### src/rtl/ifmap_bank_reader_if.sv
// Bus bundle between the ifmap bank reader and its surroundings: configuration,
// bank handshake with the write controller, memory read port and output stream.
interface ifmap_bank_reader_if #(
    parameter int unsigned IC0             = 2,
    parameter int unsigned DATA_WIDTH      = 16,
    parameter int unsigned CONFIG_WIDTH    = 32,
    parameter int unsigned BANK_ADDR_WIDTH = 32
);
    logic                       config_en;
    logic [CONFIG_WIDTH-1:0]    config_data;
    logic                       bank_ready;
    logic                       bank_release;
    logic                       rd_en;
    logic [BANK_ADDR_WIDTH-1:0] rd_addr;
    logic [IC0*DATA_WIDTH-1:0]  rd_data;
    logic [DATA_WIDTH-1:0]      output_dat;
    logic                       output_vld;
    logic                       output_rdy;
    logic                       done;

    // Reader side.
    modport master (
        input  config_en, config_data, bank_ready, rd_data, output_rdy,
        output bank_release, rd_en, rd_addr, output_dat, output_vld, done
    );

    // Environment side: config source, write controller, memory and consumer.
    modport slave (
        output config_en, config_data, bank_ready, rd_data, output_rdy,
        input  bank_release, rd_en, rd_addr, output_dat, output_vld, done
    );
endinterface

### src/rtl/ifmap_bank_reader.sv
// Ifmap bank reader: fetches IC0-lane chained words from the bank memory and
// emits them lane by lane (lane 0 first) as a DATA_WIDTH valid/ready stream,
// walking OY1_OX1 banks of D words and handshaking each bank with the writer.
module ifmap_bank_reader #(
    parameter int unsigned IC0             = 2,
    parameter int unsigned DATA_WIDTH      = 16,
    parameter int unsigned COUNTER_WID     = 8,
    parameter int unsigned CONFIG_WIDTH    = 32,
    parameter int unsigned BANK_ADDR_WIDTH = 32,
    parameter int unsigned OY1_OX1         = 2
) (
    input  logic                clk,
    input  logic                rst,
    ifmap_bank_reader_if.master bus
);

    typedef enum logic [2:0] {
        IDLE,
        WAIT_BANK,
        FETCH,
        STREAM,
        RELEASE,
        DONE
    } state_t;

    state_t                     state;
    logic [COUNTER_WID-1:0]     depth;
    logic [COUNTER_WID-1:0]     bank_idx;
    logic [COUNTER_WID-1:0]     word_idx;
    logic [COUNTER_WID-1:0]     lane_idx;
    logic [BANK_ADDR_WIDTH-1:0] base;
    logic [IC0*DATA_WIDTH-1:0]  hold;
    logic [DATA_WIDTH-1:0]      lane_dat;

    logic cfg_ok;
    logic last_lane;
    logic last_word;
    logic last_bank;
    logic handshake;

    assign cfg_ok    = bus.config_en && (bus.config_data != '0);
    assign last_lane = (lane_idx == COUNTER_WID'(IC0 - 1));
    assign last_word = (word_idx == depth - COUNTER_WID'(1));
    assign last_bank = (bank_idx == COUNTER_WID'(OY1_OX1 - 1));
    assign handshake = (state == STREAM) && bus.output_rdy;

    // Select the current lane out of the holding register.
    always_comb begin
        lane_dat = '0;
        for (int unsigned i = 0; i < IC0; i++) begin
            if (lane_idx == COUNTER_WID'(i)) begin
                lane_dat = hold[i*DATA_WIDTH +: DATA_WIDTH];
            end
        end
    end

    // Read strobe: on bank grant, or on the last-lane handshake so the next word
    // arrives after a single bubble cycle.
    always_comb begin
        bus.rd_en   = 1'b0;
        bus.rd_addr = '0;
        if ((state == WAIT_BANK) && bus.bank_ready) begin
            bus.rd_en   = 1'b1;
            bus.rd_addr = base;
        end else if (handshake && last_lane && !last_word) begin
            bus.rd_en   = 1'b1;
            bus.rd_addr = base + BANK_ADDR_WIDTH'(word_idx) + BANK_ADDR_WIDTH'(1);
        end
    end

    assign bus.output_vld   = (state == STREAM);
    assign bus.output_dat   = (state == STREAM) ? lane_dat : '0;
    assign bus.bank_release = (state == RELEASE);
    assign bus.done         = (state == DONE);

    // Control FSM with word/lane/bank counters and bank base address.
    always_ff @(posedge clk or posedge rst) begin
        if (rst) begin
            state    <= IDLE;
            depth    <= '0;
            bank_idx <= '0;
            word_idx <= '0;
            lane_idx <= '0;
            base     <= '0;
            hold     <= '0;
        end else begin
            case (state)
                IDLE: begin
                    if (cfg_ok) begin
                        depth <= bus.config_data[COUNTER_WID-1:0];
                        state <= WAIT_BANK;
                    end
                end
                WAIT_BANK: begin
                    if (bus.bank_ready) begin
                        state <= FETCH;
                    end
                end
                FETCH: begin
                    hold     <= bus.rd_data;
                    lane_idx <= '0;
                    state    <= STREAM;
                end
                STREAM: begin
                    if (bus.output_rdy) begin
                        if (!last_lane) begin
                            lane_idx <= lane_idx + COUNTER_WID'(1);
                        end else if (!last_word) begin
                            word_idx <= word_idx + COUNTER_WID'(1);
                            state    <= FETCH;
                        end else begin
                            state <= RELEASE;
                        end
                    end
                end
                RELEASE: begin
                    word_idx <= '0;
                    if (last_bank) begin
                        base     <= '0;
                        bank_idx <= '0;
                        state    <= DONE;
                    end else begin
                        base     <= base + BANK_ADDR_WIDTH'(depth);
                        bank_idx <= bank_idx + COUNTER_WID'(1);
                        state    <= WAIT_BANK;
                    end
                end
                DONE: begin
                    if (cfg_ok) begin
                        depth <= bus.config_data[COUNTER_WID-1:0];
                        state <= WAIT_BANK;
                    end
                end
                default: state <= IDLE;
            endcase
        end
    end

endmodule
### src/flat_wrapper.sv
// flat-port wrapper written by rule: the top's interface ports become plain ports
module ifmap_bank_reader_flat 
#(
    parameter int unsigned IC0             = 2,
    parameter int unsigned DATA_WIDTH      = 16,
    parameter int unsigned COUNTER_WID     = 8,
    parameter int unsigned CONFIG_WIDTH    = 32,
    parameter int unsigned BANK_ADDR_WIDTH = 32,
    parameter int unsigned OY1_OX1         = 2
)
  (clk, rst, bus_config_en, bus_config_data, bus_bank_ready, bus_rd_data, bus_output_rdy, bus_bank_release, bus_rd_en, bus_rd_addr, bus_output_dat, bus_output_vld, bus_done);
  ifmap_bank_reader_if #(.IC0(IC0), .DATA_WIDTH(DATA_WIDTH), .CONFIG_WIDTH(CONFIG_WIDTH), .BANK_ADDR_WIDTH(BANK_ADDR_WIDTH)) bus_i ();
  input  logic clk;
  input  logic rst;
  input wire logic [$bits(bus_i.config_en)-1:0] bus_config_en;
  input wire logic [$bits(bus_i.config_data)-1:0] bus_config_data;
  input wire logic [$bits(bus_i.bank_ready)-1:0] bus_bank_ready;
  input wire logic [$bits(bus_i.rd_data)-1:0] bus_rd_data;
  input wire logic [$bits(bus_i.output_rdy)-1:0] bus_output_rdy;
  output wire logic [$bits(bus_i.bank_release)-1:0] bus_bank_release;
  output wire logic [$bits(bus_i.rd_en)-1:0] bus_rd_en;
  output wire logic [$bits(bus_i.rd_addr)-1:0] bus_rd_addr;
  output wire logic [$bits(bus_i.output_dat)-1:0] bus_output_dat;
  output wire logic [$bits(bus_i.output_vld)-1:0] bus_output_vld;
  output wire logic [$bits(bus_i.done)-1:0] bus_done;
  assign bus_i.config_en = bus_config_en;
  assign bus_i.config_data = bus_config_data;
  assign bus_i.bank_ready = bus_bank_ready;
  assign bus_i.rd_data = bus_rd_data;
  assign bus_i.output_rdy = bus_output_rdy;
  assign bus_bank_release = bus_i.bank_release;
  assign bus_rd_en = bus_i.rd_en;
  assign bus_rd_addr = bus_i.rd_addr;
  assign bus_output_dat = bus_i.output_dat;
  assign bus_output_vld = bus_i.output_vld;
  assign bus_done = bus_i.done;
  ifmap_bank_reader #(.IC0(IC0), .DATA_WIDTH(DATA_WIDTH), .COUNTER_WID(COUNTER_WID), .CONFIG_WIDTH(CONFIG_WIDTH), .BANK_ADDR_WIDTH(BANK_ADDR_WIDTH), .OY1_OX1(OY1_OX1)) u_core (.clk(clk), .rst(rst), .bus(bus_i));
endmodule
### config.mk
export PLATFORM = asap7
export DESIGN_NAME = ifmap_bank_reader_flat
export DESIGN_NICKNAME = d
export VERILOG_FILES = /design/src/rtl/ifmap_bank_reader_if.sv /design/src/rtl/ifmap_bank_reader.sv /design/src/flat_wrapper.sv
export SDC_FILE = /design/constraint.sdc
export NUM_CORES = 1
export LEC_CHECK = 0
export ABC_AREA = 1
export BUFFER_PORTS_ARGS = -buffer_cell BUFx2_ASAP7_75t_R
export CAP_MARGIN = 20
export CORE_MARGIN = 1.2
export CORE_UTILIZATION = 55
export CORNER = TC
export DETAILED_ROUTE_END_ITERATION = 10
export HOLD_SLACK_MARGIN = 10.0
export PLACE_DENSITY_LB_ADDON = 0.25
export SYNTH_ARGS = -nofsm -noshare
export SYNTH_HDL_FRONTEND = slang
export SYNTH_SLANG_ARGS = --single-unit
### constraint.sdc
# times in ps, capacitances in fF
create_clock -name clk -period 500 [get_ports clk]
set_input_delay 50 -clock clk [delete_from_list [all_inputs] [get_ports clk]]
set_output_delay 50 -clock clk [all_outputs]
set_load 5 [all_outputs]
# After elaboration in Yosys (flattened, before gate mapping)

Index checks and enable logic that the tools add are counted.

Register bits after elaboration: 99
Bits in latches: 0
Bits in writable memories: 0
Memory bits (read-only): 0
Input bits: 69
Output and inout bits: 52
Word-level logic and storage cells: 67
Memories: 0

Add/sub/neg operators: 7
Multipliers: 0
Div/mod/pow operators: 0
$lt $le $gt $ge: 0
Equal/unequal tests: 14
Shifts and indexed selects: 0
Multiplexer cells: 23
Bitwise logic cells: 0
Reduce and logical (&&, ||, !) cells: 16

Operators by type and width:

| cell                                                   | count |
|---|---|
| two-way mux 32 bit                                     | 3 |
| adder 32 x 8 -> 32 bit                                 | 2 |
| two-way mux 16 bit                                     | 3 |
| two-way mux 8 bit                                      | 6 |
| adder 32 x 1 -> 32 bit (second input constant)         | 1 |
| case mux 8 bit (2 select lines)                        | 2 |
| nonzero test 32 bit                                    | 1 |
| adder 8 x 1 -> 8 bit (second input constant)           | 3 |
| two-way mux 3 bit                                      | 6 |
| == test 8 x 1 -> 1 bit (second input constant)         | 2 |
| case mux 3 bit (5 select lines)                        | 1 |
| == test 8 bit                                          | 1 |
| zero test 8 bit                                        | 1 |
| inequality test 2 bit (second input constant)          | 4 |
| AND reduction 4 bit                                    | 2 |
| subtractor 8 x 1 -> 8 bit (second input constant)      | 1 |
| == test 3 x 2 -> 1 bit (second input constant)         | 2 |
| == test 3 bit (second input constant)                  | 2 |
| logical AND 1 bit                                      | 5 |
| inequality test 2 x 1 -> 1 bit (second input constant) | 2 |
| nonzero test 2 bit                                     | 2 |
| == test 3 x 1 -> 1 bit (second input constant)         | 1 |
| zero test 3 bit                                        | 1 |
| AND reduction 3 bit                                    | 1 |
| 4 further kinds                                        | 5 |

# Depth between registers and ports, before layout

Gate-level depths: netlist of run 1.

Depth after elaboration: 6
Mapped depth: 12
Depth with buffers taken out: 11

# Worst setup path before layout of run 1

Ideal clock, no wire load.

Path type: flip-flop to output port
Start point: reg u_core.base[1]
End point: out bus_rd_addr[17]
Data arrival time: 355.4 ps
Required time: 450.0 ps
Path slack: 94.6 ps
Stages on the path, launching flop included: 11
Buffers on the path: 0
Path through: DFFASRHQNx1 > INVx1 > FAx1 > NOR2x1 > OAI21x1 > OAI21x1 > NAND2x2 > NOR2x2 > NAND2x2 > XNOR2x1 > NOR2x1

Word-level cells in the longest chain between the ends: 4

RTL lines:

| what                   | line                     | RTL |
|---|---|---|
| start, declared        | ifmap_bank_reader.sv:31  | `logic [BANK_ADDR_WIDTH-1:0] base;` |
| start signal, assigned | ifmap_bank_reader.sv:123 | `base <= base + BANK_ADDR_WIDTH'(depth);` |
| adder 32 x 8 -> 32 bit | ifmap_bank_reader.sv:67  | `bus.rd_addr = base + BANK_ADDR_WIDTH'(word_idx) + BANK_ADDR_WIDTH'(1);` |
| adder 32 x 1 -> 32 bit | ifmap_bank_reader.sv:67  |  |
| two-way mux 32 bit     | ifmap_bank_reader.sv:65  | `end else if (handshake && last_lane && !last_word) begin` |
| two-way mux 32 bit     | ifmap_bank_reader.sv:62  | `if ((state == WAIT_BANK) && bus.bank_ready) begin` |
| end, declared          | flat_wrapper.sv:22       | `output wire logic [$bits(bus_i.rd_addr)-1:0] bus_rd_addr;` |

Every way passes these cells.

# Worst setup path after layout of run 1

Start point: reg u_core.word_idx[2]
End point: out bus_rd_addr[8]

Word-level cells in the longest chain between the ends: 5
Elaborated cells on any way between the ends: 7
Classes of those cells: 2 x add/sub; 1 x eq/ne; 2 x mux; 2 x reduce/logical

RTL lines:

| what                                                                           | line                     | RTL |
|---|---|---|
| start, declared                                                                | ifmap_bank_reader.sv:29  | `logic [COUNTER_WID-1:0] word_idx;` |
| start signal, assigned                                                         | ifmap_bank_reader.sv:109 | `word_idx <= word_idx + COUNTER_WID'(1);` |
| parallel branches: the longest is 3 deep, another holds adder 32 x 8 -> 32 bit | --                       |  |
| two-way mux 32 bit (*)                                                         | ifmap_bank_reader.sv:65  |  |
| two-way mux 32 bit (*)                                                         | ifmap_bank_reader.sv:62  |  |

Mark *: on every way between the ends.

==> results by group, run 1 <==
STA
  • RSZ-0062 raised after global routing: no
  • Peak Freq: 2060 MHz
  • Crit path time final: 484 ps
  • Setup Viol. Count Final: 0
  • Worst-Margin Slew: 183 ps
  • Final Max Tran Viols: 0
  • Final hold vios: 0
  • Relative slew slack: 42.7%
  • Final period utilization: 96.9%
  • Final clock skew: 6.54 ps
  • Setup TNS: 0 ps

Power
  • Maximum VDD drop: 3.12 mV
  • Power Density: 9810 nW/µm²
  • LEAKAGE: 109 nW
  • Pwr Total: 1.36 mW

Critical path
  • Worst path cell trace: BUFx3 -> NAND2x1 -> NAND2x2 -> NOR2x1 -> OAI21x1 -> OAI21x1 -> NAND2x2 -> BUFx3 -> BUFx3 -> XOR2x2 -> NOR2x2 -> BUFx2
  • CP top delay family: buffers and inverters
  • Reg2reg end: u_core.base[29]
  • Crit path kind: flip-flop to primary output
  • RR Startpoint: u_core.depth[0]
  • Max FO, Critical Path: 4
  • Critical path required time: 450 ps
  • Critical Path Source Type: flip-flop
  • Critical Path AT: 434 ps
  • Crit. End Element: primary output
  • CP startpoint: u_core.word_idx[2]
  • Critical Path Slowest Stage Cell: DFFASRHQNx1
  • R2r setup slk: 98 ps
  • Most used cell, CP: BUFx3
  • Max incr delay on CP: 75 ps
  • Crit path depth: 12
  • R2R depth: 11
  • CP Buf/Inv Count: 4
  • Worst setup endpoint: bus_rd_addr[8]

Layout
  • Final design area excluding fillers: 139 µm²
  • Fillers: 1088
  • Fin nets: 1266
  • Antenna cells: 0
  • Layout overhead on the synthesized area: 21.9%
  • Share of post-route cells with drive strength above 1: 35.5%

Logic synthesis
  • Top_reg_cell synth: DFFASRHQNx1
  • Synthesis warning total: 1
  • Async S/R FF share, synth: 100%
  • Largest family of logic cells by synthesized area: simple AND/OR/NAND/NOR gates
  • XOR/XNOR Fraction of Synth Area: 7.67%
  • Avg Inst Size Synth: 0.129 µm²
  • Cells after Synth: 886
  • #FFs+latches synth: 99
  • Distinct cells, synth: 42
  • Sequential share of the synthesized area: 33.0%
  • Adder-Cell Fraction of Synth Area: 0.704%
  • Post-synthesis simple-gate area fraction: 30.7%
  • Post-synthesis compound-gate area fraction: 19.3%
  • Mapped Area: 114 µm²

Clock network
  • Clock transition at path regs: 33 ps
  • CTS Buf Count: 9
  • TritonCTS clock tree: built
  • Total clock sinks: 99
  • Max Root-Sink Buffers: 2
  • CTS Root Cell: BUFx4
  • Worst-Skew Late Latency: 70 ps
  • CTS H-tree lvls: 3

Global routing
  • GRT Util Overall: 10.4%
  • Total congestion overflow: 0
  • Largest net degree at the start of global routing: 79
  • Vias in the first global route: 8032
  • First-pass GRT wire length: 3850 µm

Placement
  • PortBufs: 120
  • Placement Cell Area: 128 µm²
  • Gpl congestion: 0.586
  • HPWL Detailed: 1830 µm

Outcome
  • Status: complete, no violations

Die
  • Die span in x: 16.8 µm
  • Die height: 16.8 µm
  • # IOs: 121
  • Core region area: 201 µm²
  • Starting density of the core: 56.7%
  • Die ar.: 282 µm²
  • Cell Rows: 52

Run
  • Maxcap violations: 0

Route
  • WL/cell: 1.84 µm
  • Iter 0 DRT Violations: 165
  • Post-route ant nets: 0
  • Via/cell ratio: 6.58
  • Via Count: 8575
  • Routed WL: 2400 µm
  • Drt pass-1 iters: 4
  • DRC violations left: 0

Min path
  • Worst Hold Class: input pin to flip-flop
  • Hold path start: bus_rd_data[0]
==> worst min-delay path by stage <==
| stage | endpoint | slack, ps | depth (start not counted) |
|---|---|---|---|
| 6_report | u_core.hold[0] | 14 | 3 |
| 5_1_grt | u_core.hold[20] | 10 | 3 |
| 4_1_cts | u_core.hold[24] | 12 | 3 |
| 3_5_place_dp | u_core.lane_idx[4] | 69 | 1 |
| 3_3_place_gp | u_core.lane_idx[4] | 68 | 1 |
| 2_1_floorplan | u_core.depth[0] | 58 | 1 |
==> worst min-delay path: stages <==
cell and delay, ps:
BUFx2 15, BUFx2 17, OA21x2 22
==> per-stage QoR <==
| step | utilization, % | hold WS [ps] | setup slack, ps | cells |
|---|---|---|---|---|
| floorplan | - | 57.9 | 94.6 | 984 |
| global placement | 63.6 | 67.5 | 50.2 | 1184 |
| detailed placement | 63.6 | 69.5 | 42.6 | 1184 |
| CTS | 66.6 | 11.7 | -3.43 | 1251 |
| global route | 69.1 | 10.0 | 4.64 | 1304 |
| finish | 69.1 | 14.0 | 15.6 | 1304 |
==> report_power, final <==
group | switching, mW | total [mW] | internal (mW)
clock | 0.0909 | 0.139 | 0.0480
combinational | 0.477 | 0.857 | 0.380
sequential | 0.0711 | 0.366 | 0.295
==> cells by family (layout without fill, tap and decap cells) <==
kind of cell             after synthesis  in the layout
AO/OA/AOI/OAI                        196            196
XOR/XNOR                              54             54
adder cells (fa/ha/maj)                5              5
buffers and inverters                175            391
flip-flops                            99             99
other                                  1             99
AND/OR/NAND/NOR                      356            356
==> layer usage <==
metal  share of wire [%]  GRT usage (%)  vias up  wire, µm
M1                     -              -     3373         -
M2                    37           23.3     4684       887
M3                    50           21.6      449      1200
M4                   9.7           3.44       69       233
M5                   3.1           2.30        0        75
M6                     0              0        0         0
M7                     0              0        -         0
==> cell type report <==
class	count	area (µm²)	share of cell area, %
multi-input cells	611	66.5	47.9
inverters	136	6.18	4.45
repair buffers	239	19.2	13.9
tie cells	99	4.33	3.12
clock buffers	10	1.09	0.788
clock inverters	6	0.889	0.641
well taps	104	3.03	2.18
flip-flops and latches	99	37.5	27.0
==> cells in the final DEF (no fill, tap or decap), types with 3 or more instances in the layout <==
cell,count
XOR2x2,38
INVx1,122
DFFASRHQNx1,99
NOR3x1,4
AOI21x1,28
TIEHIx1,99
BUFx2,170
AO22x1,3
XNOR2x1,3
AO21x1,33
AND2x4,3
OR4x1,11
INVx2,12
NAND2x2,12
NAND2x1,107
BUFx6f,6
BUFx3,61
AND2x2,21
OAI22x1,12
AND3x1,38
BUFx4,9
AND4x1,13
MAJx2,3
AOI211x1,5
NOR2x1,97
NAND3x1,16
OR3x1,15
OA21x2,48
NOR2x2,16
OAI21x1,46
XNOR2x2,11
AO32x1,17
==> state kept, by name (all words and copies together) (netlist names) <==
signal	flops
u_core.base	32
u_core.state	3
u_core.word_idx	8
u_core.lane_idx	8
u_core.depth	8
u_core.bank_idx	8
u_core.hold	32
==> Yosys cell counts (all sizes together), types with 24 or more instances <==
cell type / n / area share, %
AND2: 24 / 2.0
OA21: 48 / 4.3
NOR2: 113 / 9.5
AO21: 33 / 2.5
OAI21: 46 / 4.7
BUF: 39 / 3.3
INV: 136 / 5.4
AOI21: 28 / 2.9
XOR2: 40 / 5.7
DFFASRHQN: 99 / 33
NAND2: 119 / 9.7
AND3: 38 / 2.9
==> repair_timing <==
item / 4_1_cts / 5_1_grt
gates resized for setup: 1 / 2
hold buffers: 40 / 11
pin swaps: 2 / 11
setup buffers: 11 / 40
cloned: 0 / 0
setup endpoints to repair: 19 / 23
endpoints found under the hold margin: 40 / 28
Note: power is estimated with default switching activity, not from simulation.
==> inputs of run 2 (changes only) <==
Settings changed: PLACE_DENSITY set to 0.78, PLACE_DENSITY_LB_ADDON 0.25 to unset.
==> run 2 against run 1 <==
Non-clock buffer count grew 7. Sequential power is essentially flat. Count of clock-buffer cells in the layout fell by 1. Register-to-register slack about the same. Fmax down 1.6%. Utilization hardly changed. Power decreased by 0.78%. Sequential share of layout area barely moved. Flip-flop and latch count did not move. Final cell count increased by 0.54%. Global-route usage is essentially flat. Cell area barely moved. Critical endpoint is now bus_rd_addr[25]. Highest routed layer unchanged.
==> results by group, run 2 (synthesis gave the netlist of run 1 again) <==
Outcome
  • Status: complete, no violations

Route
  • M4 wire len: 256 µm (+9.9%)
  • Via/cell ratio: 6.71 (+2.1%)
  • Iter 0 DRT Violations: 140 (-15%)
  • Via Count: 8798 (+2.6%)
  • Routed WL: 2440 µm (+1.8%)
  • Post-route ant nets: 0 (unchanged)
  • M3 routed WL: 1240 µm (+2.8%)
  • Drt pass-1 iters: 4 (unchanged)
  • Detailed-routing wirelength on M2: 877 µm (-1.1%)
  • DRC violations left: 0 (unchanged)
  • WL/cell: 1.86 µm (+1.2%)

Critical path
  • Worst path cell trace: BUFx3 -> NAND2x1 -> NAND2x2 -> NOR2x1 -> OAI21x1 -> OAI21x1 -> NAND2x2 -> BUFx6f -> NOR2x2 -> NAND2x1 -> XOR2x2 -> NOR2x1 -> BUFx3
  • RR Startpoint: u_core.depth[0]
  • Max FO, Critical Path: 6 (+2)
  • CP startpoint: u_core.word_idx[2]
  • CP top delay family: simple AND/OR/NAND/NOR gates
  • Crit path kind: flip-flop to primary output
  • Critical Path Slowest Stage Cell: DFFASRHQNx1
  • Crit. End Element: primary output
  • Critical path required time: 450 ps (about the same)
  • Critical Path AT: 442 ps (+8 ps)
  • Max incr delay on CP: 76 ps (about the same)
  • CP Buf/Inv Count: 3 (-1)
  • Critical Path Source Type: flip-flop

Global routing
  • Vias in the first global route: 7908 (-1.5%)
  • Largest net degree at the start of global routing: 100 (+27%)
  • Total congestion overflow: 0 (unchanged)
  • GR Util M4: 2.91% (-0.53 points)
  • Gr busiest metal: M2
  • M3 Usage GRT: 21.2% (-0.34 points)
  • First-pass GRT wire length: 3840 µm (-0.29%)
  • GRT Util Overall: 10.4% (-0.020 points)
  • GR Util M2: 23.8% (+0.50 points)

STA
  • Worst-Margin Slew: 188 ps (+4.76 ps)
  • Peak Freq: 2030 MHz (-1.6%)
  • Crit path time final: 492 ps (+7.90 ps)
  • Setup ws final: 7.72 ps (-7.90 ps)
  • Setup TNS: 0 ps (unchanged)
  • Final hold vios: 0 (unchanged)
  • Final clock skew: 6.19 ps (-0.344 ps)
  • WHS: 13.4 ps (-0.578 ps)
  • Final period utilization: 98.5% (+1.6 points)
  • Setup Viol. Count Final: 0 (unchanged)
  • Relative slew slack: 41.3% (-1.5 points)
  • Final Max Tran Viols: 0 (unchanged)

Clock network
  • CTS Buf Count: 9 (unchanged)
  • CTS Root Cell: BUFx4
  • Worst-Skew Late Latency: 71 ps (about the same)
  • Clock transition at path regs: 33 ps (about the same)
  • TritonCTS clock tree: built
  • Total clock sinks: 99 (unchanged)
  • CTS H-tree lvls: 3 (unchanged)
  • Max Root-Sink Buffers: 2 (unchanged)

Layout
  • Layout overhead on the synthesized area: 21.9% (about the same)
  • Share of post-route cells with drive strength above 1: 35.9% (+0.37 points)
  • Most common cell after layout, fill and taps aside: BUFx2
  • Most frequent cells in the layout: 181 x BUFx2, 122 x INVx1, 107 x NAND2x1
  • Final design area excluding fillers: 139 µm² (about the same)
  • Util after Layout: 69.1% (about the same)
  • Cell Count, Final, Fillers Out: 1311 (+0.54%)
  • Fin nets: 1273 (+0.55%)
  • Antenna cells: 0 (unchanged)
  • Largest registers: u_core.base: 32 flops, u_core.hold: 32 flops

Power
  • Reg power frac: 27.1% (+0.2 points)
  • Internal power: 710 µW (-1.9%)
  • Maximum VDD drop: 3.57 mV (+14%)
  • Comb pwr share: 62.6% (-0.3 points)
  • Sw Ratio: 47.5% (+0.58 points)
  • LEAKAGE: 108 nW (-0.70%)
  • Psw: 642 µW (+0.44%)
  • Power share of the clock group: 10.3% (about the same)
  • Power Density: 9730 nW/µm² (-0.81%)
  • Pwr Total: 1.35 mW (-0.78%)

Placement
  • Gpl congestion: 0.595 (+1.7%)
  • Dpl cells: 1187 (+0.25%)
  • PortBufs: 120 (unchanged)
  • Setup WS pre-CTS: 65.9 ps (+23.3 ps)
  • Placement Cell Area: 128 µm² (+0.11%)
  • HPWL Detailed: 1800 µm (-1.9%)

Die
  • Die ar.: 282 µm² (unchanged)
  • Die span in x: 16.8 µm (unchanged)
  • Starting density of the core: 56.7% (unchanged)
  • Cell Rows: 52 (unchanged)
  • Core region area: 201 µm² (unchanged)
  • # IOs: 121 (unchanged)
  • Die height: 16.8 µm (unchanged)

Min path
  • Worst Hold Class: input pin to flip-flop
  • Hold path start: bus_config_data[5]

Run
  • Maxcap violations: 0 (unchanged)
-- run 2: power groups by stage --
stage / combinational, mW / clock (mW) / sequential (mW)
final: 0.846 / 0.139 / 0.367
after global routing: 0.882 / 0.146 / 0.371
after CTS: 0.806 / 0.139 / 0.372
after detailed placement: 0.756 / 0 / 0.394
after global placement: 0.749 / 0 / 0.393
after floorplan: 0.720 / 0 / 0.357
-- run 2: what timing repair did --
action | CTS | global route
hold buffers | 45 | 18
endpoints found under the setup margin | 12 | 16
pin swaps | 1 | 9
gates resized for setup | 1 | 4
setup buffers | 19 | 26
endpoints found under the hold margin | 40 | 18
-- run 2: path summary, 6_finish.rpt --
kind | endpoint | slack [ps] | cells after the start
min in group asynchronous | u_core.base[0] | 15 | 3
setup / recovery | bus_rd_addr[25] | 8 | 13
hold reg to reg | u_core.lane_idx[4] | 66 | 1
max in group asynchronous | u_core.lane_idx[6] | 426 | 3
setup reg to reg | u_core.base[29] | 97 | 11
hold / removal | u_core.depth[5] | 13 | 3
-- run 2: cell type report --
type | count | area, µm²
Inverter | 136 | 6.18
Clock buffer | 9 | 0.919
Multi-Input combinational cell | 611 | 66.5
Timing Repair Buffer | 246 | 19.1
Tap cell | 104 | 3.03
Clock inverter | 7 | 1.21
Sequential cell | 99 | 37.5
Tie cell | 99 | 4.33
Fill cell | 1070 | 62.1
-- run 2: routing by layer --
metal / up-vias / share of wire, %
M1: 3390 / -
M2: 4776 / 36
M3: 569 / 51
M4: 63 / 10
M5: 0 / 2.9
M6: 0 / 0
M7: - / 0
-- run 2: worst register-to-register path, stage by stage (launching register included) --
cell         delay (ps)
DFFASRHQNx1          79
BUFx3                33
NOR2x1               20
FAx1                 37
NOR2x1               28
OAI21x1              29
OAI21x1              33
NAND2x2              37
NOR2x2               31
NAND2x1              28
OAI21x1              15
AOI21x1              16
==> inputs of run 3 (changes only) <==
Settings changed: RECOVER_POWER set to 50.
==> run 3 against run 2 <==
Cell area fell by 0.10%. Fmax fell by 0.16%. Via count fell by 0.69%. Die area did not move. Flip-flop and latch count did not move. Sequential power barely moved. Power rose by 0.10%. Global-route usage did not move. Combinational power barely moved. Worst setup slack got worse by 0.78 ps. The run now ends with slew limit unresolved. Clock power barely moved.
==> results by group, run 3 (synthesis gave the netlist of run 1 again) <==
Clock network
  • Max Root-Sink Buffers: 2 (unchanged)
  • Clock transition at path regs: 33 ps (about the same)
  • CTS Root Cell: BUFx4
  • TritonCTS clock tree: built
  • CTS Buf Count: 9 (unchanged)
  • CTS H-tree lvls: 3 (unchanged)
  • Total clock sinks: 99 (unchanged)
  • Worst-Skew Late Latency: 71 ps (about the same)

Power
  • LEAKAGE: 108 nW (-0.29%)
  • Maximum VDD drop: 3.44 mV (-3.6%)
  • Power Density: 9750 nW/µm² (+0.21%)
  • Pwr Total: 1.35 mW (+0.10%)

STA
  • Final hold vios: 0 (unchanged)
  • Final Max Tran Viols: 100 (+100)
  • Final period utilization: 98.6% (+0.16 points)
  • Setup ws final: 6.94 ps (-0.777 ps)
  • Relative slew slack: -41.5% (-83 points)
  • Peak Freq: 2030 MHz (-0.16%)
  • Crit path time final: 493 ps (+0.777 ps)
  • Setup Viol. Count Final: 0 (unchanged)
  • Worst-Margin Slew: 453 ps (+265 ps)
  • Final clock skew: 6.37 ps (+0.177 ps)

Route
  • DRC violations left: 0 (unchanged)
  • Iter 0 DRT Violations: 153 (+9.3%)
  • Post-route ant nets: 0 (unchanged)
  • Via/cell ratio: 6.66 (-0.69%)
  • WL/cell: 1.85 µm (-0.33%)
  • Drt pass-1 iters: 4 (unchanged)
  • Via Count: 8737 (-0.69%)
  • Routed WL: 2430 µm (-0.33%)

Layout
  • Share of post-route cells with drive strength above 1: 35.9% (unchanged)
  • Largest registers: u_core.base: 32 flops, u_core.hold: 32 flops
  • Most common cell after layout, fill and taps aside: BUFx2
  • Layout overhead on the synthesized area: 21.8%
  • Multi-input logic area: 66.5 µm² (unchanged)
  • Most frequent cells in the layout: 183 x BUFx2, 122 x INVx1, 107 x NAND2x1
  • Fin nets: 1273 (unchanged)
  • Antenna cells: 0 (unchanged)
  • Reg area: 37.5 µm² (unchanged)
  • Fillers: 1069 (-0.093%)

Critical path
  • Max incr delay on CP: 77 ps (about the same)
  • Crit. End Element: primary output
  • CP Buf/Inv Count: 3 (unchanged)
  • Max FO, Critical Path: 6 (unchanged)
  • CP top delay family: simple AND/OR/NAND/NOR gates
  • Critical Path AT: 443 ps (about the same)
  • Crit path kind: flip-flop to primary output
  • Critical path required time: 450 ps (about the same)
  • Critical Path Source Type: flip-flop
  • Critical Path Slowest Stage Cell: DFFASRHQNx1
  • Worst path cell trace: BUFx3 -> NAND2x1 -> NAND2x2 -> NOR2x1 -> OAI21x1 -> OAI21x1 -> NAND2x2 -> BUFx6f -> NOR2x2 -> NAND2x1 -> XOR2x2 -> NOR2x1 -> BUFx3

Die
  • Die ar.: 282 µm² (unchanged)
  • Starting density of the core: 56.7% (unchanged)
  • Cell Rows: 52 (unchanged)
  • Core region area: 201 µm² (unchanged)
  • # IOs: 121 (unchanged)
  • Die span in x: 16.8 µm (unchanged)
  • Die height: 16.8 µm (unchanged)

Outcome
  • Failing checks: slew limit
  • Status: finished, violations left

Placement
  • Gpl congestion: 0.595 (unchanged)
  • HPWL Detailed: 1800 µm (unchanged)
  • PortBufs: 120 (unchanged)
  • Setup WS pre-CTS: 65.9 ps (unchanged)

Min path
  • Worst Hold Class: input pin to flip-flop

Global routing
  • First-pass GRT wire length: 3840 µm (unchanged)
  • Vias in the first global route: 7908 (unchanged)
  • Largest net degree at the start of global routing: 100 (unchanged)
  • GRT Util Overall: 10.4% (unchanged)
  • Total congestion overflow: 0 (unchanged)

Run
  • Maxcap violations: 0 (unchanged)
-- run 3: final cells by class --
type / count / share of cell area (%)
Clock buffer: 9 / 0.662
Clock inverter: 7 / 0.872
Inverter: 136 / 4.46
Multi-Input combinational cell: 611 / 47.9
Sequential cell: 99 / 27.1
Tap cell: 104 / 2.19
Tie cell: 99 / 3.12
Timing Repair Buffer: 246 / 13.7
-- run 3: through the flow --
step / TNS (ps) / util, % / instances / cell area (µm²) / hold WS, ps
detailed placement: 0 / 63.7 / 1187 / 128 / 67.3
CTS: 0 / 67.2 / 1267 / 135 / 10.0
floorplan: 0 / - / 984 / 118 / 57.9
global placement: 0 / 63.7 / 1187 / 128 / 66.7
finish: 0 / 69.0 / 1311 / 139 / 13.2
global route: -7.64 / 69.0 / 1311 / 139 / 10.1
-- run 3: repair_timing --
item	4_1_cts	5_1_grt
hold buffers	45	18
resized for setup	1	4
setup endpoints to repair	12	16
endpoints found under the hold margin	40	18
setup buffers	19	26
pin swaps	1	9
-- run 3: final timing paths --
path,cells past startpoint,slack [ps],to,start
max,13,7,bus_rd_addr[25],u_core.word_idx[2]
max reg2reg,11,97,u_core.base[29],u_core.depth[0]
min in group asynchronous,3,92,u_core.base[0],rst
max in group asynchronous,3,314,u_core.base[26],rst
min,3,13,u_core.depth[5],bus_config_data[5]
min reg2reg,1,66,u_core.lane_idx[4],u_core.lane_idx[4]
-- run 3: tightest hold or removal path: stages --
cell and delay, ps:
BUFx2 15, BUFx2 18, AO21x1 20
-- run 3: metal layers --
metal  vias up  routed length [µm]  global-route usage, %  part of all wire, %
M5           0                  73                   2.63                  3.0
M7           -                   0                      0                    0
M1        3390                   -                      -                    -
M3         546                1230                   21.2                   50
M6           0                   0                      0                    0
M2        4735                 872                   23.8                   36
M4          66                 258                   2.91                   11
-- run 3: report_power, final --
group / switching (mW) / internal (mW) / leakage [nW] / total [mW]
clock: 0.0951 / 0.0434 / 2.15 / 0.139
combinational: 0.474 / 0.374 / 89.6 / 0.848
sequential: 0.0718 / 0.295 / 16.2 / 0.367
total: 0.641 / 0.712 / 108 / 1.35
